## config.mk

```make
export PLATFORM = asap7
export DESIGN_NAME = cam_result_reader
export DESIGN_NICKNAME = d
export VERILOG_FILES = /design/src/rtl/cam_result_reader.sv
export SDC_FILE = /design/constraint.sdc
export NUM_CORES = 1
export LEC_CHECK = 0
export BUFFER_PORTS_ARGS = -buffer_cell BUFx2_ASAP7_75t_R
export CAP_MARGIN = 25
export CORE_ASPECT_RATIO = 0.9
export CORE_MARGIN = 3
export CORE_UTILIZATION = 58
export CORNER = WC
export DETAILED_ROUTE_END_ITERATION = 10
export PLACE_DENSITY = 0.82
export SLEW_MARGIN = 20
export SYNTH_ARGS = -nofsm -noshare
export SYNTH_HDL_FRONTEND = slang
export SYNTH_SLANG_ARGS = --single-unit
```

## constraint.sdc

```tcl
# times in ps, capacitances in fF
create_clock -name clk -period 770 [get_ports clk]
set_input_delay 231 -clock clk [delete_from_list [all_inputs] [get_ports clk]]
set_output_delay 231 -clock clk [all_outputs]
set_load 1 [all_outputs]
```

## src/rtl/cam_result_reader.sv

```systemverilog
// CAM readout stage: sweeps row/column addresses over a wrapping window, captures
// array data at the fixed 2-cycle read latency and streams it through a 4-entry skid FIFO.
module cam_result_reader #(
  parameter int unsigned DATA_WIDTH     = 4,
  parameter int unsigned DATA_DEPTH     = 4,
  parameter int unsigned ADDR_WIDTH_CAM = 8,
  parameter int unsigned CNT_WIDTH      = 8,
  parameter logic [2:0]  RowxRow        = 3'd1,
  parameter logic [2:0]  ColxCol        = 3'd2,
  localparam int unsigned OUT_W = (DATA_WIDTH > DATA_DEPTH) ? DATA_WIDTH : DATA_DEPTH
) (
  input  logic                      clk,
  input  logic                      rst,
  input  logic                      start,
  input  logic                      dir,
  input  logic [ADDR_WIDTH_CAM-1:0] base_addr,
  input  logic [CNT_WIDTH-1:0]      count,
  output logic                      busy,
  output logic                      done,
  output logic [2:0]                input_mode_o,
  output logic [ADDR_WIDTH_CAM-1:0] addr_output_Row,
  output logic [ADDR_WIDTH_CAM-1:0] addr_output_Col,
  input  logic [DATA_WIDTH-1:0]     Q_out_row,
  input  logic [DATA_DEPTH-1:0]     Q_out_col,
  output logic [OUT_W-1:0]          m_data,
  output logic                      m_valid,
  input  logic                      m_ready,
  output logic                      m_last
);

  localparam int unsigned FIFO_DEPTH = 4;
  localparam int unsigned OCC_W      = 3;
  localparam int unsigned PTR_W      = 2;
  localparam logic [ADDR_WIDTH_CAM-1:0] PARK_ROW = ADDR_WIDTH_CAM'(DATA_DEPTH + 3);
  localparam logic [ADDR_WIDTH_CAM-1:0] PARK_COL = ADDR_WIDTH_CAM'(DATA_WIDTH + 3);
  localparam logic [ADDR_WIDTH_CAM-1:0] LEN_ROW  = ADDR_WIDTH_CAM'(DATA_DEPTH);
  localparam logic [ADDR_WIDTH_CAM-1:0] LEN_COL  = ADDR_WIDTH_CAM'(DATA_WIDTH);

  localparam logic [1:0] S_IDLE  = 2'd0;
  localparam logic [1:0] S_ISSUE = 2'd1;
  localparam logic [1:0] S_DRAIN = 2'd2;
  localparam logic [1:0] S_FIN   = 2'd3;

  logic [1:0]                r_state;
  logic                      r_dir;
  logic [CNT_WIDTH-1:0]      r_count;
  logic [CNT_WIDTH-1:0]      r_issued;
  logic [ADDR_WIDTH_CAM-1:0] r_idx;
  logic [ADDR_WIDTH_CAM-1:0] r_addr_row;
  logic [ADDR_WIDTH_CAM-1:0] r_addr_col;
  logic [2:0]                r_mode;
  logic                      r_busy;
  logic                      r_done;
  logic                      r_s1;
  logic                      r_s1_last;
  logic                      r_s2;
  logic                      r_s2_last;
  logic [OUT_W-1:0]          r_fifo_dat [FIFO_DEPTH];
  logic                      r_fifo_lst [FIFO_DEPTH];
  logic [OCC_W-1:0]          r_occ;
  logic                      r_m_valid;

  logic [1:0]                w_state_nxt;
  logic                      w_start_ok;
  logic                      w_issue;
  logic                      w_pop;
  logic                      w_credit;
  logic                      w_last_issue;
  logic                      w_drain_done;
  logic                      w_dir_eff;
  logic [OCC_W:0]            w_outstanding;
  logic [ADDR_WIDTH_CAM-1:0] w_len;
  logic [ADDR_WIDTH_CAM-1:0] w_idx_inc;
  logic [ADDR_WIDTH_CAM-1:0] w_base_mod;
  logic [OUT_W-1:0]          w_push_dat;
  logic [PTR_W-1:0]          w_wr_idx;
  logic [OUT_W-1:0]          w_fifo_dat_nxt [FIFO_DEPTH];
  logic                      w_fifo_lst_nxt [FIFO_DEPTH];
  logic [OCC_W-1:0]          w_occ_nxt;

  // Credit counts words still in the read pipe so the FIFO can never overflow.
  assign w_pop         = r_m_valid & m_ready;
  assign w_outstanding = (OCC_W+1)'(r_occ) + (OCC_W+1)'(r_s1) + (OCC_W+1)'(r_s2);
  assign w_credit      = w_outstanding < (OCC_W+1)'(FIFO_DEPTH);
  assign w_last_issue  = (r_issued == r_count - CNT_WIDTH'(1));
  assign w_drain_done  = !r_s1 && !r_s2 && (r_occ == OCC_W'(1)) && w_pop;
  assign w_dir_eff     = w_start_ok ? dir : r_dir;
  assign w_len         = r_dir ? LEN_COL : LEN_ROW;
  assign w_idx_inc     = (r_idx == w_len - ADDR_WIDTH_CAM'(1)) ? '0 : r_idx + ADDR_WIDTH_CAM'(1);
  assign w_base_mod    = dir ? (base_addr % LEN_COL) : (base_addr % LEN_ROW);
  assign w_push_dat    = r_dir ? OUT_W'(Q_out_col) : OUT_W'(Q_out_row);

  always_ff @(posedge clk) begin
    if (!rst) r_state <= S_IDLE;
    else      r_state <= w_state_nxt;
  end

  always_comb begin
    w_state_nxt = r_state;
    w_start_ok  = 1'b0;
    w_issue     = 1'b0;
    case (r_state)
      S_IDLE: begin
        if (start) begin
          w_start_ok  = 1'b1;
          w_state_nxt = (count == '0) ? S_FIN : S_ISSUE;
        end
      end
      S_ISSUE: begin
        if (w_credit) begin
          w_issue = 1'b1;
          if (w_last_issue) w_state_nxt = S_DRAIN;
        end
      end
      S_DRAIN: if (w_drain_done) w_state_nxt = S_FIN;
      S_FIN:   w_state_nxt = S_IDLE;
      default: w_state_nxt = S_IDLE;
    endcase
  end

  // Shift-register FIFO: head always at entry 0, entries at or above occupancy stay zero.
  always_comb begin
    w_fifo_dat_nxt = r_fifo_dat;
    w_fifo_lst_nxt = r_fifo_lst;
    if (w_pop) begin
      for (int unsigned i = 0; i < FIFO_DEPTH - 1; i++) begin
        w_fifo_dat_nxt[i] = r_fifo_dat[i+1];
        w_fifo_lst_nxt[i] = r_fifo_lst[i+1];
      end
      w_fifo_dat_nxt[FIFO_DEPTH-1] = '0;
      w_fifo_lst_nxt[FIFO_DEPTH-1] = 1'b0;
    end
    w_wr_idx = PTR_W'(w_pop ? r_occ - OCC_W'(1) : r_occ);
    if (r_s2) begin
      w_fifo_dat_nxt[w_wr_idx] = w_push_dat;
      w_fifo_lst_nxt[w_wr_idx] = r_s2_last;
    end
    w_occ_nxt = r_occ + OCC_W'(r_s2) - OCC_W'(w_pop);
  end

  always_ff @(posedge clk) begin
    if (!rst) begin
      r_dir      <= 1'b0;
      r_count    <= '0;
      r_issued   <= '0;
      r_idx      <= '0;
      r_addr_row <= PARK_ROW;
      r_addr_col <= PARK_COL;
      r_mode     <= '0;
      r_busy     <= 1'b0;
      r_done     <= 1'b0;
      r_s1       <= 1'b0;
      r_s1_last  <= 1'b0;
      r_s2       <= 1'b0;
      r_s2_last  <= 1'b0;
      r_occ      <= '0;
      r_m_valid  <= 1'b0;
      for (int unsigned i = 0; i < FIFO_DEPTH; i++) begin
        r_fifo_dat[i] <= '0;
        r_fifo_lst[i] <= 1'b0;
      end
    end else begin
      assert (!(r_s2 && r_occ == OCC_W'(FIFO_DEPTH)))
        else $error("cam_result_reader: push into full fifo");
      if (w_start_ok) begin
        r_dir    <= dir;
        r_count  <= count;
        r_issued <= '0;
        r_idx    <= w_base_mod;
      end else if (w_issue) begin
        r_idx    <= w_idx_inc;
        r_issued <= r_issued + CNT_WIDTH'(1);
      end
      // Address holds through credit bubbles and parks once issuing ends.
      if (w_issue) begin
        if (r_dir) r_addr_col <= r_idx;
        else       r_addr_row <= r_idx;
      end else if (w_state_nxt != S_ISSUE) begin
        r_addr_row <= PARK_ROW;
        r_addr_col <= PARK_COL;
      end
      r_mode     <= (w_state_nxt == S_ISSUE || w_state_nxt == S_DRAIN) ?
                    (w_dir_eff ? ColxCol : RowxRow) : 3'd0;
      r_busy     <= (w_state_nxt != S_IDLE);
      r_done     <= (r_state == S_FIN);
      r_s1       <= w_issue;
      r_s1_last  <= w_issue & w_last_issue;
      r_s2       <= r_s1;
      r_s2_last  <= r_s1_last;
      r_fifo_dat <= w_fifo_dat_nxt;
      r_fifo_lst <= w_fifo_lst_nxt;
      r_occ      <= w_occ_nxt;
      r_m_valid  <= (w_occ_nxt != '0);
    end
  end

  assign busy            = r_busy;
  assign done            = r_done;
  assign input_mode_o    = r_mode;
  assign addr_output_Row = r_addr_row;
  assign addr_output_Col = r_addr_col;
  assign m_data          = r_fifo_dat[0];
  assign m_last          = r_fifo_lst[0];
  assign m_valid         = r_m_valid;

endmodule

```

==> results of run 1 <==
-- kinds of logic (layout without fill, tap and decap cells) --
group	count (synthesis)	after routing
and+or+nand+nor	159	159
other	1	1
adders and majority gates	1	1
xor gates and xnor gates	19	19
AOI/OAI and AO/OA	90	90
DFF	75	75
buffers and inverters	95	125
-- sequential cells by signal, indices dropped and copies added (netlist names) --
name             cells
r_count              8
done                 1
r_dir                1
r_s2                 1
m_last               1
busy                 1
input_mode_o         2
r_state              2
r_occ                3
r_s2_last            1
r_s1_last            1
addr_output_Col      8
r_fifo_lst           3
r_idx                8
r_issued             8
addr_output_Row      8
r_s1                 1
m_valid              1
m_data               4
r_fifo_dat          12
-- where the power goes --
| group | switching [W] | leakage (nW) | total [W] | internal [W] |
|---|---|---|---|---|
| clock network | 0.0000347 | 28.6 | 0.0000595 | 0.0000248 |
| logic | 0.0000311 | 536 | 0.0000662 | 0.0000346 |
| registers | 0.00000903 | 202 | 0.000114 | 0.000105 |
| total | 0.0000748 | 766 | 0.000240 | 0.000164 |
-- metal layers --
layer / GRT usage / wire length (um) / part of all wire / vias up
M6: 0 / 0 / 0 / 0
M1: - / - / - / 1527
M2: 0.115 / 434 / 0.41 / 1998
M5: 0.0170 / 41 / 0.039 / 0
M4: 0.0230 / 110 / 0.10 / 23
M3: 0.0917 / 470 / 0.45 / 177
M7: 0 / 0 / 0 / -
-- per-stage QoR --
step           instance area [sq um]   util  power, W  worst slack [ps]
2_1_floorplan                   56.3      -  0.000177               128
3_3_place_gp                    59.0  0.642  0.000183               137
3_5_place_dp                    59.0  0.642  0.000184               131
4_1_cts                         60.9  0.663  0.000241               170
5_1_grt                         60.9  0.663  0.000247               147
6_report                        60.9  0.663  0.000240               167
-- critical path: cells and delay by family, from the launching register on --
| family | cells | cell delay (ps) |
|---|---|---|
| flops | 1 | 152 |
| compound gates | 1 | 41 |
| simple gates | 4 | 330 |
| xor+xnor | 1 | 58 |
-- placed cells by master, fill, tap and decap left out, drive strengths merged --
master,count
DFFHQN,75
BUF,64
INV,60
AND2,52
AND3,35
NAND2,26
OA21,21
AOI211,16
AO32,16
OR3,13
OA211,13
XNOR2,13
AO21,12
NOR2,9
AND4,7
OAI21,6
XOR2,6
OR4,5
AND5,4
OR5,3
OR2,3
AO221,3
AOI21,2
NAND3,1
NOR3,1
AO211,1
FA,1
TIELO,1
CKINVDC,1
-- worst max path at each step --
| stage | start | slack (ps) | depth (start not counted) | to |
|---|---|---|---|---|
| floorplan | m_ready | 128 | 10 | m_valid |
| global placement | m_ready | 137 | 9 | m_valid |
| CTS | r_occ[1] | 170 | 6 | r_issued[7] |
| finish | r_occ[1] | 167 | 6 | r_issued[7] |
| detailed placement | m_ready | 131 | 9 | m_valid |
| global route | r_occ[1] | 147 | 6 | r_issued[7] |
-- final cells by class --
cell class,instances,area [sq um]
well taps,66,1.92
clock inverters,5,0.714
inverters,56,2.45
repair buffers,53,3.88
tie cells,1,0.0437
multi-input cells,269,28.8
flip-flops and latches,75,21.9
clock buffers,11,1.21
fillers,487,31.0
-- Yosys cell counts (2+ instances only) --
library cell / instances / area share
AND2x2: 51 / 0.079
AND3x1: 34 / 0.053
AND4x1: 7 / 0.013
AND5x1: 4 / 0.0083
AO21x1: 12 / 0.019
AO221x2: 2 / 0.0057
AO32x1: 16 / 0.033
AOI211x1: 16 / 0.050
AOI21x1: 2 / 0.0041
BUFx2: 35 / 0.045
BUFx6f: 3 / 0.0078
DFFHQNx1: 75 / 0.39
INVx1: 56 / 0.044
NAND2x1: 26 / 0.040
NOR2x1: 9 / 0.014
OA211x2: 13 / 0.027
OA21x2: 21 / 0.038
OAI21x1: 6 / 0.012
OR2x4: 2 / 0.0041
OR3x1: 13 / 0.020
OR4x1: 4 / 0.0073
OR5x1: 3 / 0.0062
XNOR2x2: 13 / 0.037
XOR2x2: 6 / 0.017
==> summary.txt, run 1 <==
Crit share post-route -> 0.783
Hold slack -> 62.3 ps
Syn nets -> 470
CTS Root Cell -> BUFx2
Setup bufs post-CTS -> 0
DIE HEIGHT -> 15.3 um
DPL Wire Length -> 792 um
Count of nets after finishing -> 495
Path type of the worst setup path -> flip-flop to flip-flop
Crit-path max FO -> 12
Num ports -> 56
CTS Buf Count -> 9
Main flop type after synthesis -> DFFHQNx1
Worst slew margin -> 0.301
Vias -> 3725
Global-route wire length before repair -> 1680 um
Core Area -> 91.9 sq um
DRC Markers -> 0
Total wire length -> 1060 um
Type of origin of the critical path -> flip-flop
CP dominant cell by count -> OR5x1
Pin count of the biggest net entering global routing -> 47
Worst-Margin Slew -> 224 ps
Clock Latency Late Sink -> 100 ps
Overflow after GRT -> 0
Worst path required time -> 850 ps
CP Capture Type -> flip-flop
GPL Wtd Cong -> 0.527
Worst r2r dst -> r_issued[7]
Cts hold-fix bufs -> 0
Slowest-stage cell, CP -> DFFHQNx1
Iteration count of the initial detailed-routing pass -> 4
Sequential cell area fraction in the yosys report -> 0.389
Worst-path clk slew -> 62 ps
RR Startpoint -> r_occ[1]
CP Cell Sequence -> AOI211x1, OR5x1, OR4x2, OR5x1, XOR2x2, AND2x4
Worst Hold Launch -> r_s1_last
HP Class -> flip-flop to flip-flop
Fraction of the mapped netlist area in adder cells -> 0.00363
GRT Overall Usage -> 0.0506
Diode count -> 0
Mapped Area -> 56.3 sq um
Worst path max stage delay -> 152 ps
Fraction of layout cells with a size suffix above 1 -> 0.387
Max Cap Viol -> 0
Starting Density -> 0.612
PostCTS Resize Cnt -> 0
Final hold vios -> 0
Die Area -> 251 sq um
Async set or reset register ratio after synthesis -> 0
Min-Delay Endpoint -> r_s2_last
Tmin final -> 603 ps
TritonCTS clock tree -> built
Pwr dens -> 3940 nW/um^2
Number of global-route vias before repair -> 3511
I/O Buffers -> 48
RSZ-0062 raised after global routing -> no
Mapped Cells -> 440
Clk buf depth -> 2
Arr. time, crit path -> 683 ps
DR vias/cell -> 6.95
Core Rows -> 33
Antenna Nets Post-Route -> 0
Outcome -> finished, final reports clean
Leakage power -> 766 nW
Hold Path Cell Cnt -> 1
Worst r2r path cells -> 6
Skew final -> 10.6 ps
1st-iter DRT viols -> 99
Max Freq -> 1660 MHz
H-Tree Depth -> 3
XOR/XNOR share of the synthesized area -> 0.0541
Post-route insts no fill -> 536
Placed cells -> 520
Layout area overhead -> 8.26%
Compound-Gate Fraction of Synth Area -> 0.196
Avg WL per Cell -> 1.97 um
Die width -> 16.4 um
#FFs+latches synth -> 75
Slew Viols, Final -> 0
Simple-gate portion of the synthesized area -> 0.259
Synth warn -> 1
Clk sink count -> 75
FF-to-FF setup slack -> 167 ps
Sum Neg Setup Slack -> 0 ps
Mean area per synthesized cell -> 0.128 sq um
Maximum vdd ir drop -> 1.65 mV
Final Setup Violations -> 0
Main combinational cell family by area after synthesis -> simple AND/OR/NAND/NOR gates
Netlist cell types -> 35
No activity file was read; power rests on OpenSTA's default activity.
==> inputs of run 2 (changes only) <==
==> constraint.sdc (replaced) <==
# times in ps, capacitances in fF
create_clock -name clk -period 580 [get_ports clk]
set_input_delay 174 -clock clk [delete_from_list [all_inputs] [get_ports clk]]
set_output_delay 174 -clock clk [all_outputs]
set_load 1 [all_outputs]
==> run 2 against run 1 <==
Against the previous run:
- die area unchanged
- critical path depth unchanged
- first-iteration DRC count up 7.1%
- global-route usage grew 0.056 points
- worst setup slack lost 130 ps
- critical endpoint unchanged
==> summary.txt, run 2 (synthesis gave the netlist of run 1 again) <==
Outcome -> finished, final reports clean
Global-route wire length before repair -> 1680 um
Cell family with most CP delay -> simple AND/OR/NAND/NOR gates
FF-to-FF setup slack -> 40 ps
Vias -> 3792
Crit share post-route -> 0.931
Final hold vios -> 0
Worst Setup SP -> r_s1
Commonest cells after routing, fill and taps aside -> DFFHQNx1, BUFx2, INVx1
FILL cells -> 457
Skew final -> 10.6 ps
Core Rows -> 33
Clk buf depth -> 2
Max reg flops -> 12
Core Area -> 91.9 sq um
TritonCTS clock tree -> built
Diode count -> 0
CTS Root Cell -> BUFx2
DR vias/cell -> 6.95
1st-iter DRT viols -> 106
Reg with most FFs -> r_fifo_dat
H-Tree Depth -> 3
Worst-path clk slew -> 62 ps
Placed cells -> 530
Slowest-stage cell, CP -> DFFHQNx1
CP Capture Type -> flip-flop
Worst-Margin Slew -> 171 ps
Number of global-route vias before repair -> 3473
Setup bufs post-CTS -> 0
Overflow after GRT -> 0
Pin count of the biggest net entering global routing -> 27
Crit path buf inv count -> 0
RSZ-0062 raised after global routing -> no
Hold Path Cell Cnt -> 1
Maximum vdd ir drop -> 1.93 mV
GPL Wtd Cong -> 0.528
Fraction of layout cells with a size suffix above 1 -> 0.400
CP dominant cell by count -> OR5x1
Max Freq -> 1850 MHz
Avg WL per Cell -> 1.98 um
Worst path required time -> 662 ps
Antenna Nets Post-Route -> 0
Clock Latency Late Sink -> 103 ps
CP Cell Sequence -> AOI211x1, OR5x1, OR4x2, OR5x1, XOR2x2, AND2x4
DRC Markers -> 0
Total wire length -> 1080 um
Leakage power -> 779 nW
Iteration count of the initial detailed-routing pass -> 4
HP Class -> flip-flop to flip-flop
Slew Viols, Final -> 0
PostCTS Resize Cnt -> 0
Placed inst area -> 59.7 sq um
CTS Buf Count -> 9
DPL Wire Length -> 819 um
I/O Buffers -> 48
Die Area -> 251 sq um
Pwr dens -> 5220 nW/um^2
Power after layout -> 0.000322 W
Crit-path max FO -> 6
Count of nets after finishing -> 505
DIE HEIGHT -> 15.3 um
Worst path max stage delay -> 128 ps
Path type of the worst setup path -> flip-flop to flip-flop
Tmin final -> 540 ps
Finished Cell Area -> 61.7 sq um
Worst Hold Launch -> r_s1_last
RR Startpoint -> r_s1
Type of origin of the critical path -> flip-flop
Layout area overhead -> 9.59%
Worst slew margin -> 0.466
Sum Neg Setup Slack -> 0 ps
Post-route insts no fill -> 546
Worst r2r path cells -> 6
Critical path depth -> 6
Cts hold-fix bufs -> 0
Clk sink count -> 75
Die width -> 16.4 um
Final Setup Violations -> 0
Num ports -> 56
Starting Density -> 0.612
Arr. time, crit path -> 622 ps
GRT Overall Usage -> 0.0512
Most common cell after layout, fill and taps aside -> DFFHQNx1
Max Cap Viol -> 0
## run 2: final cells by class
class	count	area, sq um	share of cell area
clock inverters	5	0.714	0.0116
tie cells	1	0.0437	0.000709
multi-input cells	269	28.8	0.468
flip-flops and latches	75	21.9	0.355
inverters	56	2.45	0.0397
repair buffers	63	4.62	0.0749
clock buffers	11	1.21	0.0196
well taps	66	1.92	0.0312
## run 2: worst paths after layout
kind / to
setup / recovery: r_issued[7]
hold / removal: r_s2_last
setup reg to reg: r_issued[7]
hold reg to reg: r_s2_last
## run 2: worst reg2reg max path, stage delays in order, from the launching register on
cell,delay [ps]
DFFHQNx1,128
AOI211x1,47
OR5x1,85
OR4x2,88
OR5x1,88
XOR2x2,59
AND2x4,27
## run 2: stage by stage
step	setup slack, ps	utilization	hold slack (ps)
finish	40.0	0.671	61.5
global route	25.2	0.671	64.4
CTS	40.2	0.671	62.1
detailed placement	32.9	0.650	72.3
global placement	37.1	0.650	72.5
floorplan	1.89	-	71.6
## run 2: report_power, final
part	switching [W]	leakage [nW]	internal, W	total [W]
combinational	0.0000439	549	0.0000476	0.0000920
sequential	0.0000102	202	0.000139	0.000150
clock	0.0000470	28.6	0.0000329	0.0000799
total	0.000101	779	0.000220	0.000322
## run 2: metal layers
layer  track usage  vias up  routed length (um)
M7               0        -                   0
M6               0        0                   0
M5          0.0156        0                  49
M4          0.0233       29                  89
M3          0.0929      178                 481
M2           0.118     2038                 459
M1               -     1547                   -
==> inputs of run 3 (changes only) <==
--- a/config.mk
+++ b/config.mk
@@ -13,6 +13,7 @@
 export CORNER = WC
 export DETAILED_ROUTE_END_ITERATION = 10
 export PLACE_DENSITY = 0.82
+export REMOVE_ABC_BUFFERS = 1
 export SLEW_MARGIN = 20
 export SYNTH_ARGS = -nofsm -noshare
 export SYNTH_HDL_FRONTEND = slang
==> run 3 against run 2 <==
Against the previous run:
- clock skew is 0.51 ps lower
- critical path type unchanged
- sequential power hardly changed
- final area is 1.1% higher
- cell count stayed put
- combinational power is 1% higher
- sequential share of layout area is 0.37 points lower
- critical path depth stayed put
- register-to-register slack better by 6 ps
- worst setup slack better by 6.3 ps
- power is 8.4% higher
- clock-buffer cell count is 4 higher
==> summary.txt, run 3 (synthesis gave the netlist of run 1 again) <==
Switching pwr -> 0.0000975 W
Final Setup Violations -> 0
Switching share of total power -> 0.280
Pwr dens -> 5590 nW/um^2
Reg power frac -> 0.427
Clk pwr share -> 0.306
PostCTS Resize Cnt -> 0
Comb power frac -> 0.267
Cts hold-fix bufs -> 0
1st-iter DRT viols -> 113
Worst path required time -> 659 ps
HP Class -> flip-flop to flip-flop
Die width -> 16.4 um
DR vias/cell -> 7.11
CP Capture Type -> flip-flop
Pin count of the biggest net entering global routing -> 33
Post-route insts no fill -> 546
Tmin final -> 534 ps
Num ports -> 56
Arr. time, crit path -> 613 ps
Sum Neg Setup Slack -> 0 ps
Most common cell after layout, fill and taps aside -> DFFHQNx1
Slew Viols, Final -> 0
Max Freq -> 1870 MHz
Core Area -> 91.9 sq um
Skew final -> 10.1 ps
H-Tree Depth -> 3
Diode count -> 0
Leakage power -> 802 nW
Final hold vios -> 0
Global-route wire length before repair -> 1690 um
I/O Buffers -> 48
Reg with most FFs -> r_fifo_dat
Total wire length -> 1050 um
Hold slack -> 65.5 ps
Worst Slack Setup Final -> 46.3 ps
Number of global-route vias before repair -> 3580
Avg WL per Cell -> 1.93 um
Crit-path max FO -> 6
Outcome -> finished, final reports clean
Layout area overhead -> 10.8%
FILL cells -> 448
Worst slew margin -> 0.494
GRT Overall Usage -> 0.0509
Die Area -> 251 sq um
Internal -> 0.000250 W
Max Cap Viol -> 0
Starting Density -> 0.612
Crit share post-route -> 0.920
Overflow after GRT -> 0
Placed inst area -> 59.9 sq um
GPL Wtd Cong -> 0.550
Core Rows -> 33
Clk buf depth -> 2
Pre-CTS setup slack -> 16.9 ps
Fraction of layout cells with a size suffix above 1 -> 0.400
Worst-Margin Slew -> 162 ps
CTS Buf Count -> 9
Count of nets after finishing -> 505
Worst-path clk slew -> 60 ps
Clk sink count -> 75
TritonCTS clock tree -> built
Antenna Nets Post-Route -> 0
Type of origin of the critical path -> flip-flop
RSZ-0062 raised after global routing -> no
DPL Wire Length -> 814 um
Maximum vdd ir drop -> 2.57 mV
Max reg flops -> 12
Clock Latency Late Sink -> 101 ps
Placed cells -> 530
DRC Markers -> 0
CTS Root Cell -> BUFx2
DIE HEIGHT -> 15.3 um
Iteration count of the initial detailed-routing pass -> 4
Commonest cells after routing, fill and taps aside -> DFFHQNx1, BUFx2, INVx1
Vias -> 3883
Setup bufs post-CTS -> 0
Path type of the worst setup path -> flip-flop to flip-flop
Finished Cell Area -> 62.3 sq um
==> run 3: cell types whose count changed in the layout (fill, tap and decap cells not counted) <==
cell          delta
BUFx4f           -1
INVx3            -2
INVx5            -1
CKINVDCx6p67     -1
BUFx6f           +2
BUFx3            -2
BUFx24           +1
BUFx10           +4
==> run 3: worst paths after layout <==
kind,from,endpoint,slack (ps),cells past startpoint
setup / recovery,r_s1,r_issued[7],46,6
hold / removal,r_s1_last,r_s2_last,66,1
setup reg to reg,r_s1,r_issued[7],46,6
hold reg to reg,r_s1_last,r_s2_last,66,1
==> run 3: power groups by stage <==
stage / Combinational [W] / Sequential [W] / Clock (W)
finish: 0.0000933 / 0.000149 / 0.000107
global route: 0.0000987 / 0.000150 / 0.000111
CTS: 0.0000940 / 0.000149 / 0.000107
detailed placement: 0.0000935 / 0.000154 / 0
global placement: 0.0000921 / 0.000154 / 0
floorplan: 0.0000710 / 0.000155 / 0
==> run 3: per-layer routing <==
| layer | track usage | up-vias | routed length, um |
|---|---|---|---|
| M5 | 0.0151 | 0 | 37 |
| M2 | 0.113 | 2089 | 416 |
| M1 | - | 1547 | - |
| M6 | 0 | 0 | 0 |
| M4 | 0.0238 | 35 | 121 |
| M7 | 0 | - | 0 |
| M3 | 0.0956 | 212 | 478 |
==> run 3: critical path, stage by stage (launching register included) <==
cell and delay, ps:
DFFHQNx1 126, AOI211x1 45, OR5x1 87, OR4x2 87
OR5x1 85, XOR2x2 57, AND2x4 26
==> run 3: final cells by class <==
type	instances	area, sq um	area share
clock buffer	15	2.35	0.0377
tie	1	0.0437	0.000702
clock inverter	1	0.117	0.00187
timing repair buffer	63	4.74	0.0760
sequential	75	21.9	0.351
inverter	56	2.45	0.0393
tap	66	1.92	0.0309
multi-input combinational	269	28.8	0.463
==> run 3: metrics by stage <==
step | utilization | total power (W)
global route | 0.678 | 0.000359
global placement | 0.651 | 0.000246
floorplan | - | 0.000226
CTS | 0.678 | 0.000350
finish | 0.678 | 0.000349
detailed placement | 0.651 | 0.000248
